File: config.mk
export PLATFORM = ihp-sg13g2
export DESIGN_NAME = dmem_arbiter
export DESIGN_NICKNAME = d
export VERILOG_FILES = /design/src/rtl/dmem_arbiter_pkg.sv /design/src/rtl/dmem_arbiter_rr_grant.sv /design/src/rtl/dmem_arbiter.sv
export SDC_FILE = /design/constraint.sdc
export NUM_CORES = 1
export LEC_CHECK = 0
export ABC_AREA = 0
export BUFFER_PORTS_ARGS = -buffer_cell sg13g2_buf_2
export CORE_ASPECT_RATIO = 1.75
export CORE_MARGIN = 20
export CORE_UTILIZATION = 45
export CTS_BUF_LIST = sg13g2_buf_8 sg13g2_buf_16
export DETAILED_ROUTE_END_ITERATION = 16
export GPL_ROUTABILITY_DRIVEN = 0
export PLACE_DENSITY = 0.82
export SYNTH_ARGS = -nofsm -noshare
export SYNTH_HDL_FRONTEND = slang
export SYNTH_SLANG_ARGS = --single-unit
File: constraint.sdc
create_clock -name clk -period 2.9 [get_ports clk]
set_input_delay 0.29 -clock clk [delete_from_list [all_inputs] [get_ports clk]]
set_output_delay 0.29 -clock clk [all_outputs]
set_load 0.01 [all_outputs]
File: src/rtl/dmem_arbiter_pkg.sv
// Shared definitions for the data-memory arbiter: state encoding, port indices, defaults.
package dmem_arbiter_pkg;

  localparam int unsigned STATE_W = 1;
  localparam logic [0:0] ST_IDLE = 1'b0;
  localparam logic [0:0] ST_OWN  = 1'b1;

  localparam logic PORT_CPU = 1'b0;
  localparam logic PORT_DMA = 1'b1;

  localparam int unsigned AW_DEF        = 8;
  localparam int unsigned DW_DEF        = 32;
  localparam int unsigned MAX_BURST_DEF = 4;
  localparam int unsigned CNT_W         = 4;

endpackage

File: src/rtl/dmem_arbiter_rr_grant.sv
// Combinational round-robin grant with bounded burst tenure; computes this cycle's
// grant and the next owner/last/count/state values.
module dmem_arbiter_rr_grant
  import dmem_arbiter_pkg::*;
#(
  parameter int unsigned MAX_BURST = MAX_BURST_DEF
) (
  input  logic               req0_i,
  input  logic               req1_i,
  input  logic [STATE_W-1:0] state_i,
  input  logic               owner_i,
  input  logic               last_i,
  input  logic [CNT_W-1:0]   count_i,
  output logic               gnt_vld_o,
  output logic               gnt_port_o,
  output logic [STATE_W-1:0] state_d_o,
  output logic               owner_d_o,
  output logic               last_d_o,
  output logic [CNT_W-1:0]   count_d_o
);

  logic req_own;
  logic req_oth;
  logic below_max;

  assign req_own   = owner_i ? req1_i : req0_i;
  assign req_oth   = owner_i ? req0_i : req1_i;
  assign below_max = (count_i < CNT_W'(MAX_BURST));

  always_comb begin
    gnt_vld_o  = 1'b0;
    gnt_port_o = owner_i;
    state_d_o  = state_i;
    owner_d_o  = owner_i;
    last_d_o   = last_i;
    count_d_o  = count_i;
    if (state_i == ST_IDLE) begin
      if (req0_i || req1_i) begin
        // Tie goes to the port that was not served last.
        gnt_vld_o  = 1'b1;
        gnt_port_o = (req0_i && req1_i) ? ~last_i : req1_i;
        owner_d_o  = gnt_port_o;
        state_d_o  = ST_OWN;
        count_d_o  = CNT_W'(1);
      end
    end else begin
      if (req_own && (!req_oth || below_max)) begin
        gnt_vld_o  = 1'b1;
        gnt_port_o = owner_i;
        if (below_max) begin
          count_d_o = count_i + CNT_W'(1);
        end
      end else if (req_oth) begin
        // Zero-bubble handover: the other port is served in this same cycle.
        gnt_vld_o  = 1'b1;
        gnt_port_o = ~owner_i;
        owner_d_o  = ~owner_i;
        last_d_o   = owner_i;
        count_d_o  = CNT_W'(1);
      end else begin
        state_d_o = ST_IDLE;
        last_d_o  = owner_i;
        count_d_o = '0;
      end
    end
  end

endmodule

File: src/rtl/dmem_arbiter.sv
// Two-port round-robin arbiter in front of a single-port data memory.
// Optional stall counters enabled with `define DMEM_ARB_STATS_EN.
module dmem_arbiter
  import dmem_arbiter_pkg::*;
#(
  parameter int unsigned AW        = AW_DEF,
  parameter int unsigned DW        = DW_DEF,
  parameter int unsigned MAX_BURST = MAX_BURST_DEF
) (
  input  logic          clk,
  input  logic          rst,
  input  logic          req0,
  input  logic          we0,
  input  logic [AW-1:0] addr0,
  input  logic [DW-1:0] wdata0,
  output logic          ack0,
  output logic          rvalid0,
  output logic [DW-1:0] rdata0,
  input  logic          req1,
  input  logic          we1,
  input  logic [AW-1:0] addr1,
  input  logic [DW-1:0] wdata1,
  output logic          ack1,
  output logic          rvalid1,
  output logic [DW-1:0] rdata1,
  output logic [31:0]   mem_addr,
  output logic [DW-1:0] mem_wdata,
  output logic          mem_we,
  output logic          mem_re,
  input  logic [DW-1:0] mem_rdata,
  output logic          owner
`ifdef DMEM_ARB_STATS_EN
  ,
  output logic [15:0]   stall0,
  output logic [15:0]   stall1
`endif
);

  logic [STATE_W-1:0] state_q, state_d;
  logic               owner_q, owner_d;
  logic               last_q, last_d;
  logic [CNT_W-1:0]   count_q, count_d;
  logic               gnt_vld;
  logic               gnt_port;
  logic               beat_c;
  logic               we_sel;
  logic [AW-1:0]      addr_sel;
  logic [DW-1:0]      wdata_sel;
  logic               rvalid0_q, rvalid1_q;
  logic [DW-1:0]      rdata0_q, rdata1_q;

  dmem_arbiter_rr_grant #(
    .MAX_BURST (MAX_BURST)
  ) u_rr_grant (
    .req0_i     (req0),
    .req1_i     (req1),
    .state_i    (state_q),
    .owner_i    (owner_q),
    .last_i     (last_q),
    .count_i    (count_q),
    .gnt_vld_o  (gnt_vld),
    .gnt_port_o (gnt_port),
    .state_d_o  (state_d),
    .owner_d_o  (owner_d),
    .last_d_o   (last_d),
    .count_d_o  (count_d)
  );

  always_ff @(posedge clk or posedge rst) begin
    if (rst) begin
      state_q <= ST_IDLE;
      owner_q <= PORT_CPU;
      last_q  <= PORT_DMA;
      count_q <= '0;
    end else begin
      state_q <= state_d;
      owner_q <= owner_d;
      last_q  <= last_d;
      count_q <= count_d;
    end
  end

  // Reset kills the beat immediately, not just at the next edge.
  assign beat_c = gnt_vld & ~rst;
  assign ack0   = beat_c & (gnt_port == PORT_CPU);
  assign ack1   = beat_c & (gnt_port == PORT_DMA);

  assign we_sel    = (gnt_port == PORT_DMA) ? we1    : we0;
  assign addr_sel  = (gnt_port == PORT_DMA) ? addr1  : addr0;
  assign wdata_sel = (gnt_port == PORT_DMA) ? wdata1 : wdata0;

  assign mem_we    = beat_c & we_sel;
  assign mem_re    = beat_c & ~we_sel;
  assign mem_addr  = beat_c ? 32'(addr_sel) : 32'd0;
  assign mem_wdata = beat_c ? wdata_sel : '0;

  // Read return: capture combinational memory data on the read beat.
  always_ff @(posedge clk or posedge rst) begin
    if (rst) begin
      rvalid0_q <= 1'b0;
      rvalid1_q <= 1'b0;
      rdata0_q  <= '0;
      rdata1_q  <= '0;
    end else begin
      rvalid0_q <= ack0 & ~we0;
      rvalid1_q <= ack1 & ~we1;
      if (ack0 && !we0) begin
        rdata0_q <= mem_rdata;
      end
      if (ack1 && !we1) begin
        rdata1_q <= mem_rdata;
      end
    end
  end

  assign rvalid0 = rvalid0_q;
  assign rvalid1 = rvalid1_q;
  assign rdata0  = rdata0_q;
  assign rdata1  = rdata1_q;
  assign owner   = owner_q;

`ifdef DMEM_ARB_STATS_EN
  logic [15:0] stall0_q, stall1_q;

  // Saturating count of cycles each port waited with a request pending.
  always_ff @(posedge clk or posedge rst) begin
    if (rst) begin
      stall0_q <= '0;
      stall1_q <= '0;
    end else begin
      if (req0 && !ack0 && (stall0_q != 16'hFFFF)) begin
        stall0_q <= stall0_q + 16'd1;
      end
      if (req1 && !ack1 && (stall1_q != 16'hFFFF)) begin
        stall1_q <= stall1_q + 16'd1;
      end
    end
  end

  assign stall0 = stall0_q;
  assign stall1 = stall1_q;
`endif

endmodule

==> results.md, run 1 <==
* CTS Buffer Depth at 2
* H-tree levels at 4
* Netlist Area Pre-Place at 6720 um2
* Final WS setup at 0.698 ns
* Most frequent cells in the layout: buf_2, nand2_1, dfrbpq_1, mux2_1, a21oi_1
* CP Max Fanout at 8
* Via count at 3,410
* RSZ-0062 raised after global routing: no
* Setup crit start kind: flop
* Initial antenna violation count at 0
* Fin crit period at 2.20 ns
* Core footprint at 14,600 um2
* Pin count of the biggest net entering global routing at 17
* Die width at 132 um
* Status: finished, violations left
* Share of the synthesized area in the top cell type at 53.2%
* CP endpoint kind: output port
* Clock share of power at 30.9%
* GR Util All Layers at 9.45%
* Clock sink total at 73
* Measured slew at the worst slew-check pin at 0.243 ns
* Die Area at 26,700 um2
* Ports at 253
* GRT overflow at 0
* Hold Crit Class: input port to flop
* Maximum VDD drop at 3180 uV
* Post-CTS setup buffer count at 0
* CP required at 2.61 ns
* Final Hold Vio Count at 0
* Main synth FF type: dfrbpq_1
* Final setup vio count at 0
* Area post-placement at 8750 um2
* Clock root cell: buf_8
* Synth unique cells at 26
* Row count at 42
* CTS tree: built
* Tcrit/Tclk final at 75.9%
* Most area-hungry cell type in the Yosys netlist: dfrbpq_1
* HP Start: mem_rdata[4]
* Antenna viol nets, final at 0
* Fmax at 454 MHz
* Reg-to-reg critical path startpoint: owner
* Crit Reg-Reg Endpoint: rdata1[20]
* Number of I/O port buffers at 228
* Vias/cell at 5.39
* Clock Pin Slew Worst Setup and Hold Paths at 0.03 ns
* First-pass GRT wire length at 26.9 mm
* Worst-Skew Late Latency at 0.29 ns
* Net switching power at 0.792 mW
* Total design power at 3.76 mW
* Yosys reg bits at 73
* Slew Viols, Final at 0
* DR iter-0 viols at 222
* Sequential share of the synthesized area at 53.2%
* Num CTS Buffers at 17
* MaxCap Viol Count at 0
* Setup TNS at 0 ns
* Commonest non-fill, non-tap cell in the layout: buf_2
* Slew HR at 90.3%
* Layout cell share with drive strength beyond 1 at 39.3%
* Yosys warnings at 1
* Synthesized instance count at 365
* Area contributors post-synth: dfrbpq_1, mux2_1, nand2_1
* Hold buffers post-CTS at 0
* Nets@finish at 746
* Post-Route Skew at 0.00513 ns
* Sw Share at 21.1%
* Non-filler cells, final at 633
* Vias in the first global route at 3,568
* Setup WS pre-CTS at 0.967 ns
* Initial Utilization at 45.9%
* DRC viols at 0
* R2r worst-path depth at 9
* Crit path arrival time at 1.91 ns
* PwrDens at 394 nW/um2
* Die height at 202 um
* DRT Pass-1 Iters at 4
* Comb power frac at 20.2%
* Fill cell count at 685
* Max-fanout violation count at 1
* Area grow syn2layout at 41.9%
* Post_cts resized at 0
* Seq pwr share at 48.9%
* Wirelength per Cell at 29.2 um
* # diodes at 0
* Pleak at 404 nW
* Detailed placer's ending HPWL at 15.8 mm
* Worst reg2reg setup slack at 1.10 ns
* Hold Path Stages at 2
* Violated checks: fanout limit
* Routed Wire Length at 18.5 mm
* Cell-internal power at 2.97 mW
* Dpl cells at 609
* # Taps at 0
* Synthesized area per cell at 18.4 um2
* Post-route cell area at 9530 um2
* Hold EP: rdata1[4]
* Worst setup path class: flop to output port
==> flip-flops by register name (all words and copies together) (netlist names) <==
register,flops
rdata0,32
rdata1,32
count_q,4
last_q,1
owner,1
rvalid0,1
rvalid1,1
state_q,1
==> metrics by stage <==
step                util [%]  hold slack, ns
floorplan                  -           0.278
global placement        59.8           0.288
detailed placement      59.8           0.305
CTS                     65.2           0.174
global route            65.2           0.175
finish                  65.2           0.198
==> kinds of logic (layout without fill, tap and decap cells) <==
kind of cell	Yosys count	count (layout)	synth area share, %
buf+inv	60	305	8.59
other cells	1	24	0.108
compound gates	55	55	7.75
xor+xnor	2	2	0.432
simple gates	109	109	12.3
flops	73	73	53.2
mux	65	65	17.6
==> metal layers <==
metal   up-vias  wire [um]  global-route usage [%]
Metal5        -          6                       0
Metal4        2        734                  0.0693
Metal3      115       8590                    15.2
Metal2     1535       9120                    23.5
Metal1     1758          -                       -
==> worst max-delay path: stages, from the launching register on <==
cell and delay (ns):
dfrbpq_1 0.21, buf_1 0.17, nand2b_2 0.09, a22oi_1 0.11, a21oi_2 0.06, inv_4 0.05, buf_1 0.15, buf_1 0.15
buf_1 0.16, buf_1 0.19, nand2_1 0.10, a21oi_1 0.08, buf_2 0.10
==> cell type report <==
class / instances / area (um2) / area share (%)
flip-flops and latches: 73 / 3580 / 37.5
multi-input cells: 231 / 2560 / 26.8
repair buffers: 270 / 2370 / 24.9
clock buffers: 17 / 749 / 7.86
tie cells: 24 / 174 / 1.83
inverters: 11 / 65.3 / 0.685
clock inverters: 7 / 38.1 / 0.400
==> cells in the mapped netlist, types with 3 or more instances <==
master,count
buf_8,8
nor2_1,8
o21ai_1,5
mux2_1,65
nor2b_1,3
inv_1,10
a22oi_1,3
a21oi_1,44
dfrbpq_1,73
buf_4,3
buf_1,36
nand2_1,88
==> power groups by stage <==
stage | Clock, mW | Combinational (mW) | Sequential (mW)
floorplan | 0 | 0.330 | 1.89
global placement | 0 | 0.742 | 1.84
detailed placement | 0 | 0.761 | 1.85
CTS | 1.18 | 0.766 | 1.84
global route | 1.22 | 0.822 | 1.86
finish | 1.16 | 0.761 | 1.84
==> worst max path at each step <==
| stage | start | endpoint | slack [ns] | depth (start not counted) |
|---|---|---|---|---|
| finish | owner | mem_wdata[29] | 0.70 | 12 |
| global route | owner | mem_wdata[27] | 0.56 | 12 |
| CTS | owner | mem_wdata[29] | 0.73 | 12 |
| detailed placement | req0 | mem_addr[0] | 0.97 | 11 |
| global placement | req0 | mem_wdata[29] | 1.05 | 11 |
| floorplan | rst | mem_re | 0.54 | 7 |
No activity file was read; power rests on OpenSTA's default activity.
==> run 2: changes to the inputs <==
- ABC_AREA: 0 -> 1
- CORE_UTILIZATION: 45 -> 48
- PLACE_DENSITY: 0.82 -> 0.83
- clock period: 2.9 -> 2.2 ns (I/O delays scaled with it)
==> run 2 against run 1 <==
  * The run still ends with fanout limit unresolved
  * Global-route usage up 1.3 points
  * Die area up 6.6%
  * Sequential share of layout area down 3.4 points
  * Synthesized area up 16%
  * Final area up 10%
  * Critical endpoint is now mem_wdata[5]
==> results.md, run 2 <==
* Vias in the first global route at 4,368 (was 3,568)
* Row count at 43 (was 42)
* Worst-Skew Late Latency at 0.29 ns (about the same)
* Pin count of the biggest net entering global routing at 17 (unchanged)
* Area post-placement at 9670 um2 (was 8750 um2)
* Fin crit period at 2.01 ns
* Most common cell in the netlist: nand2_2 (was nand2_1)
* Wirelength per Cell at 28.0 um (was 29.2 um)
* Clock Pin Slew Worst Setup and Hold Paths at 0.03 ns (about the same)
* Hold Path Stages at 3 (was 2)
* Worst setup path class: flop to output port (unchanged)
* Initial antenna violation count at 0 (unchanged)
* Initial Utilization at 50.0% (was 45.9%)
* # diodes at 0 (unchanged)
* GRT overflow at 0 (unchanged)
* Post-route cell area at 10,500 um2 (was 9530 um2)
* CTS Buffer Depth at 2 (unchanged)
* Via count at 4,373 (was 3,410)
* DRC viols at 0 (unchanged)
* Slew Viols, Final at 0 (unchanged)
* Synthesized instance count at 508 (was 365)
* Total design power at 5.97 mW (was 3.76 mW)
* Hold Crit Class: input port to flop (unchanged)
* Setup crit start kind: flop (unchanged)
* Number of I/O port buffers at 228 (unchanged)
* Final Hold Vio Count at 0 (unchanged)
* Clock sink total at 73 (unchanged)
* MaxCap Viol Count at 0 (unchanged)
* Pleak at 405 nW (was 404 nW)
* Nets@finish at 902 (was 746)
* First-pass GRT wire length at 32.4 mm (was 26.9 mm)
* Yosys warnings at 1 (unchanged)
* Post-Route Skew at 0.00463 ns (was 0.00513 ns)
* Final core occ at 67.3% (was 65.2%)
* Die height at 209 um (was 202 um)
* CTS tree: built (unchanged)
* Status: finished, violations left (unchanged)
* Tcrit/Tclk final at 91.6%
* Crit-path max cell delay at 0.27 ns (was 0.21 ns)
* Synth unique cells at 23 (was 26)
* PwrDens at 569 nW/um2 (was 394 nW/um2)
* Measured slew at the worst slew-check pin at 0.348 ns (was 0.243 ns)
* Synthesized area per cell at 15.4 um2 (was 18.4 um2)
* Antenna viol nets, final at 0 (unchanged)
* Reg-to-reg critical path startpoint: owner (unchanged)
* CP required at 1.98 ns (was 2.61 ns)
* Ports at 253 (unchanged)
* Max-fanout violation count at 1 (unchanged)
* CP Max Fanout at 7 (was 8)
* Final setup vio count at 0 (unchanged)
* Netlist Area Pre-Place at 7800 um2 (was 6720 um2)
* H-tree levels at 4 (unchanged)
* Yosys reg bits at 73 (unchanged)
* Clock root cell: buf_8 (unchanged)
* Worst reg2reg setup slack at 0.55 ns (was 1.10 ns)
* Top cell by count, worst path: nand2_2 (was buf_1)
* Violated checks: fanout limit (unchanged)
* CP endpoint kind: output port (unchanged)
* DR iter-0 viols at 240 (was 222)
* Area grow syn2layout at 34.5% (was 41.9%)
* RSZ-0062 raised after global routing: no (unchanged)
* # Taps at 0 (unchanged)
* Maximum VDD drop at 7760 uV (was 3180 uV)
* Setup TNS at 0 ns (unchanged)
* Core footprint at 15,600 um2 (was 14,600 um2)
* Die Area at 28,500 um2 (was 26,700 um2)
* DRT Pass-1 Iters at 4 (unchanged)
* Crit Reg-Reg Endpoint: rdata1[15] (was rdata1[20])
* Area contributors post-synth: dfrbpq_1, nand2_2, nand4_1 (was dfrbpq_1, mux2_1, nand2_1)
* Main synth FF type: dfrbpq_1 (unchanged)
* Routed Wire Length at 22.1 mm (was 18.5 mm)
* GR Util All Layers at 10.7% (was 9.45%)
* Hold buffers post-CTS at 0 (unchanged)
* Non-filler cells, final at 789 (was 633)
* Detailed placer's ending HPWL at 18.6 mm (was 15.8 mm)
* Most frequent cells in the layout: buf_2, nand2_2, nand2_1, dfrbpq_1, nand4_1 (was buf_2, nand2_1, dfrbpq_1, mux2_1, a21oi_1)
* Sequential share of the synthesized area at 45.8% (was 53.2%)
* HP Start: mem_rdata[15] (was mem_rdata[4])
* Share of the synthesized area in the top cell type at 45.8% (was 53.2%)
* Most area-hungry cell type in the Yosys netlist: dfrbpq_1 (unchanged)
* Commonest non-fill, non-tap cell in the layout: buf_2 (unchanged)
* Fmax at 496 MHz
* Fill cell count at 769 (was 685)
* Crit path arrival time at 1.79 ns (was 1.91 ns)
* R2r worst-path depth at 9 (unchanged)
* Worst path cell trace: inv_4 > nand2_2 > nand2_2 > a21oi_2 > nand2_2 > nand2_2 > nand2_2 > buf_2 > nand2_2 > buf_1 > buf_2 > buf_1 > o21ai_1 > buf_2 (was buf_1 > nand2b_2 > a22oi_1 > a21oi_2 > inv_4 > buf_1 > buf_1 > buf_1 > buf_1 > nand2_1 > a21oi_1 > buf_2)
* CP max stage cell: dfrbpq_1 (unchanged)
* Vias/cell at 5.54 (was 5.39)
* Hold EP: rdata0[15] (was rdata1[4])
* Commonest cells post-synth: nand2_2, nand2_1, dfrbpq_1, nand4_1, inv_1 (was nand2_1, dfrbpq_1, mux2_1, a21oi_1, buf_1)
* Die width at 136 um (was 132 um)
* Num CTS Buffers at 17 (unchanged)
* Dpl cells at 760 (was 609)
* Layout cell share with drive strength beyond 1 at 46.3% (was 39.3%)
* Slew HR at 86.1% (was 90.3%)
## run 2: cell types whose count changed after synthesis, moves of 7 or more
cell     delta
mux2_1     -65
o21ai_1    +43
buf_2       +8
a21oi_1    -42
buf_16      +7
inv_1      +42
nand2_2   +104
nand4_1    +65
## run 2: timing repair
action                                  CTS  global route
setup buffers                             0             5
gates resized for setup                   0             2
endpoints found under the setup margin    0            18
endpoints found under the hold margin     0             0
## run 2: cell families (layout without fill, tap and decap cells)
family                    count (synthesis)  in the layout  synth area share (%)
AOI/OAI and AO/OA                        54             54                  6.56
xor gates and xnor gates                  2              2                 0.372
buffers and inverters                   116            374                  14.7
DFF                                      73             73                  45.8
other                                     1             24                0.0930
and+or+nand+nor                         262            262                  32.4
## run 2: cell type report
| class | count | area (um2) | area share [%] |
|---|---|---|---|
| clock buffer | 17 | 749 | 7.14 |
| clock inverter | 7 | 38.1 | 0.363 |
| inverter | 55 | 308 | 2.94 |
| multi-input combinational | 318 | 3070 | 29.2 |
| sequential | 73 | 3580 | 34.1 |
| tie | 24 | 174 | 1.66 |
| timing repair buffer | 295 | 2580 | 24.6 |
## run 2: stage by stage
| stage | hold slack, ns | setup WS, ns |
|---|---|---|
| global route | 0.0959 | 0.0402 |
| global placement | 0.276 | 0.478 |
| finish | 0.112 | 0.185 |
| detailed placement | 0.280 | 0.328 |
| CTS | 0.0940 | 0.0759 |
| floorplan | 0.268 | 0.501 |
## run 2: power breakdown
group,switching [mW],internal [mW],total [mW]
Clock,0.452,1.10,1.55
Sequential,0.237,2.56,2.80
Combinational,0.911,0.712,1.62
Total,1.60,4.37,5.97
## run 2: critical path, delay by kind of cell (launching register included)
family / cells / cell delay (ns)
simple gates: 6 / 0.40
compound gates: 2 / 0.17
flops: 1 / 0.27
buf+inv: 6 / 0.67
## run 2: how the worst max path moves through the flow
stage	slack [ns]	from	cells after the start	end
3_3_place_gp	0.48	req0	12	mem_addr[3]
2_1_floorplan	0.50	rst	1	count_q[0]
4_1_cts	0.08	owner	10	mem_addr[1]
6_report	0.19	owner	14	mem_wdata[5]
3_5_place_dp	0.33	req0	12	mem_addr[1]
5_1_grt	0.04	owner	13	mem_addr[1]
## run 2: per-layer routing
metal	up-vias	wire length (um)	GRT usage (%)
Metal1	2219	-	-
Metal3	163	9410	15.8
Metal2	1991	11500	28.2
Metal5	-	0	0
Metal4	0	1180	0.280
==> run 3: changes to the inputs <==
- clock period: 2.2 -> 2 ns (I/O delays scaled with it)
==> run 3 against run 2 <==
  * The flow still finishes with violations (fanout limit)
  * Via count increased by 0.25%
  * Final cell count increased by 0.38%
  * Global-route usage decreased by 0.14 points
  * Critical path type unchanged
  * Critical endpoint is now mem_wdata[2]
==> results.md, run 3 (same netlist as run 2, synthesis figures left out) <==
* Status: finished, violations left (unchanged)
* Violated checks: fanout limit (unchanged)
* Tcrit/Tclk final at 91.1%
* CP required at 1.80 ns (was 1.98 ns)
* Area grow syn2layout at 34.8% (was 34.5%)
* First-pass GRT wire length at 32.0 mm (was 32.4 mm)
* Die width at 136 um (unchanged)
* Worst path cell trace: inv_4 > nand2_2 > nand2_2 > a21oi_2 > nand2_2 > nand2_2 > nand2_2 > nor2b_2 > buf_2 > buf_1 > nand2_2 > o21ai_1 > buf_2 (was inv_4 > nand2_2 > nand2_2 > a21oi_2 > nand2_2 > nand2_2 > nand2_2 > buf_2 > nand2_2 > buf_1 > buf_2 > buf_1 > o21ai_1 > buf_2)
* Final Hold Vio Count at 0 (unchanged)
* Setup crit start kind: flop (unchanged)
* Fmax at 549 MHz
* Die height at 209 um (unchanged)
* GR Util All Layers at 10.6% (was 10.7%)
* Crit path arrival time at 1.62 ns (was 1.79 ns)
* # Taps at 0 (unchanged)
* Hold buffers post-CTS at 0 (unchanged)
* Clock Pin Slew Worst Setup and Hold Paths at 0.03 ns (about the same)
* Row count at 43 (unchanged)
* Post-Route Skew at 0.00324 ns (was 0.00463 ns)
* Vias in the first global route at 4,395 (was 4,368)
* CP top delay family: simple AND/OR/NAND/NOR gates (was buffers and inverters)
* Worst-Skew Late Latency at 0.29 ns (about the same)
* Metal2 Routed Length at 11.1 mm (was 11.5 mm)
* Measured slew at the worst slew-check pin at 0.429 ns (was 0.348 ns)
* Commonest non-fill, non-tap cell in the layout: buf_2 (unchanged)
* Reg-to-reg critical path startpoint: owner (unchanged)
* Initial antenna violation count at 0 (unchanged)
* Critical path endpoint: mem_wdata[2] (was mem_wdata[5])
* Hold Crit Class: input port to flop (unchanged)
* Detailed placer's ending HPWL at 18.3 mm (was 18.6 mm)
* GRT overflow at 0 (unchanged)
* WL Metal3 at 9.28 mm (was 9.41 mm)
* Num CTS Buffers at 17 (unchanged)
* Final core occ at 67.4% (was 67.3%)
* Maximum VDD drop at 7180 uV (was 7760 uV)
* Slew Viols, Final at 0 (unchanged)
* Clock root cell: buf_8 (unchanged)
* Setup TNS at 0 ns (unchanged)
* Antenna viol nets, final at 0 (unchanged)
* Total design power at 6.54 mW (was 5.97 mW)
* CP Max Fanout at 8 (was 7)
* DR iter-0 viols at 207 (was 240)
* Launching element of the worst setup path: owner (unchanged)
* Fill cell count at 750 (was 769)
* RSZ-0062 raised after global routing: no (unchanged)
* H-tree levels at 4 (unchanged)
* Layout cell share with drive strength beyond 1 at 46.2% (was 46.3%)
* WHS at 0.0863 ns (was 0.112 ns)
* Nets@finish at 905 (was 902)
* Max-fanout violation count at 1 (unchanged)
* Routed Wire Length at 21.7 mm (was 22.1 mm)
* Top cell by count, worst path: nand2_2 (unchanged)
* Initial Utilization at 50.0% (unchanged)
* # diodes at 0 (unchanged)
* Via count at 4,384 (was 4,373)
* Most frequent cells in the layout: buf_2, nand2_2, nand2_1, dfrbpq_1, nand4_1 (unchanged)
* Pleak at 408 nW (was 405 nW)
* Slew HR at 82.9% (was 86.1%)
* Levels on crit path at 13 (was 14)
* DRT Pass-1 Iters at 5 (was 4)
* CTS Buffer Depth at 2 (unchanged)
* Fin crit period at 1.82 ns
* Crit-path max cell delay at 0.23 ns (was 0.27 ns)
* Core footprint at 15,600 um2 (unchanged)
* Crit Reg-Reg Endpoint: rdata1[18] (was rdata1[15])
* DRC viols at 0 (unchanged)
* Clock sink total at 73 (unchanged)
* Number of I/O port buffers at 228 (unchanged)
* CP max stage cell: dfrbpq_2 (was dfrbpq_1)
* PwrDens at 622 nW/um2 (was 569 nW/um2)
* Final setup vio count at 0 (unchanged)
* Vias/cell at 5.54 (about the same)
* Pin count of the biggest net entering global routing at 17 (unchanged)
* Ports at 253 (unchanged)
* Metal4 WL post-DR at 1.29 mm (was 1.18 mm)
* Worst reg2reg setup slack at 0.44 ns (was 0.55 ns)
* MaxCap Viol Count at 0 (unchanged)
* R2r worst-path depth at 11 (was 9)
* CP endpoint kind: output port (unchanged)
* Worst setup path class: flop to output port (unchanged)
* Die Area at 28,500 um2 (unchanged)
* CP bufs+invs at 4 (was 6)
* CTS tree: built (unchanged)
* Wirelength per Cell at 27.4 um (was 28.0 um)
run 3: layer usage:
metal	track usage (%)	up-vias	share of wire, %
Metal1	-	2223	-
Metal2	27.3	1972	51
Metal3	15.5	185	43
Metal4	0.988	4	5.9
Metal5	0	-	0.051
run 3: power by group:
part	total (mW)	switching, mW	internal, mW
sequential	3.08	0.255	2.82
combinational	1.77	0.993	0.781
clock	1.69	0.485	1.20
total	6.54	1.73	4.81
run 3: what timing repair did:
| item | CTS | global route |
|---|---|---|
| setup endpoints to repair | 5 | 17 |
| hold endpoints to repair | 0 | 0 |
| gates resized for setup | 0 | 5 |
| cloned | 0 | 0 |
| setup buffers | 2 | 0 |
| pin swaps | 0 | 0 |
run 3: worst min path at each step:
| stage | start | to | slack, ns | depth (start not counted) |
|---|---|---|---|---|
| 2_1_floorplan | last_q | last_q | 0.27 | 2 |
| 5_1_grt | mem_rdata[16] | rdata0[16] | 0.07 | 3 |
| 6_report | mem_rdata[11] | rdata0[11] | 0.09 | 3 |
| 3_5_place_dp | rdata1[16] | rdata1[16] | 0.28 | 2 |
| 4_1_cts | mem_rdata[15] | rdata0[15] | 0.07 | 3 |
| 3_3_place_gp | rdata1[8] | rdata1[8] | 0.28 | 2 |
run 3: worst reg2reg max path, stage by stage (launching register included):
cell and delay [ns]:
dfrbpq_2 0.23, inv_4 0.04, nand2_2 0.04, nand2_1 0.06
a21oi_2 0.10, nand2_2 0.09, nand2_2 0.07, buf_1 0.18
buf_1 0.20, buf_1 0.19, nand4_1 0.16, nand2_2 0.06
run 3: final cells by class:
class | count | area (um2) | area share [%]
clock buffer | 17 | 749 | 7.12
sequential | 73 | 3580 | 34.0
timing repair buffer | 298 | 2600 | 24.7
tie | 24 | 174 | 1.66
clock inverter | 7 | 38.1 | 0.362
inverter | 55 | 308 | 2.93
multi-input combinational | 318 | 3070 | 29.2
run 3: metrics by stage:
step / instances / area, um2 / setup WS, ns
floorplan: 531 / 7970 / 0.321
global placement: 766 / 9700 / 0.360
detailed placement: 766 / 9700 / 0.292
CTS: 792 / 10500 / 0.0647
global route: 792 / 10500 / 0.0425
finish: 792 / 10500 / 0.179
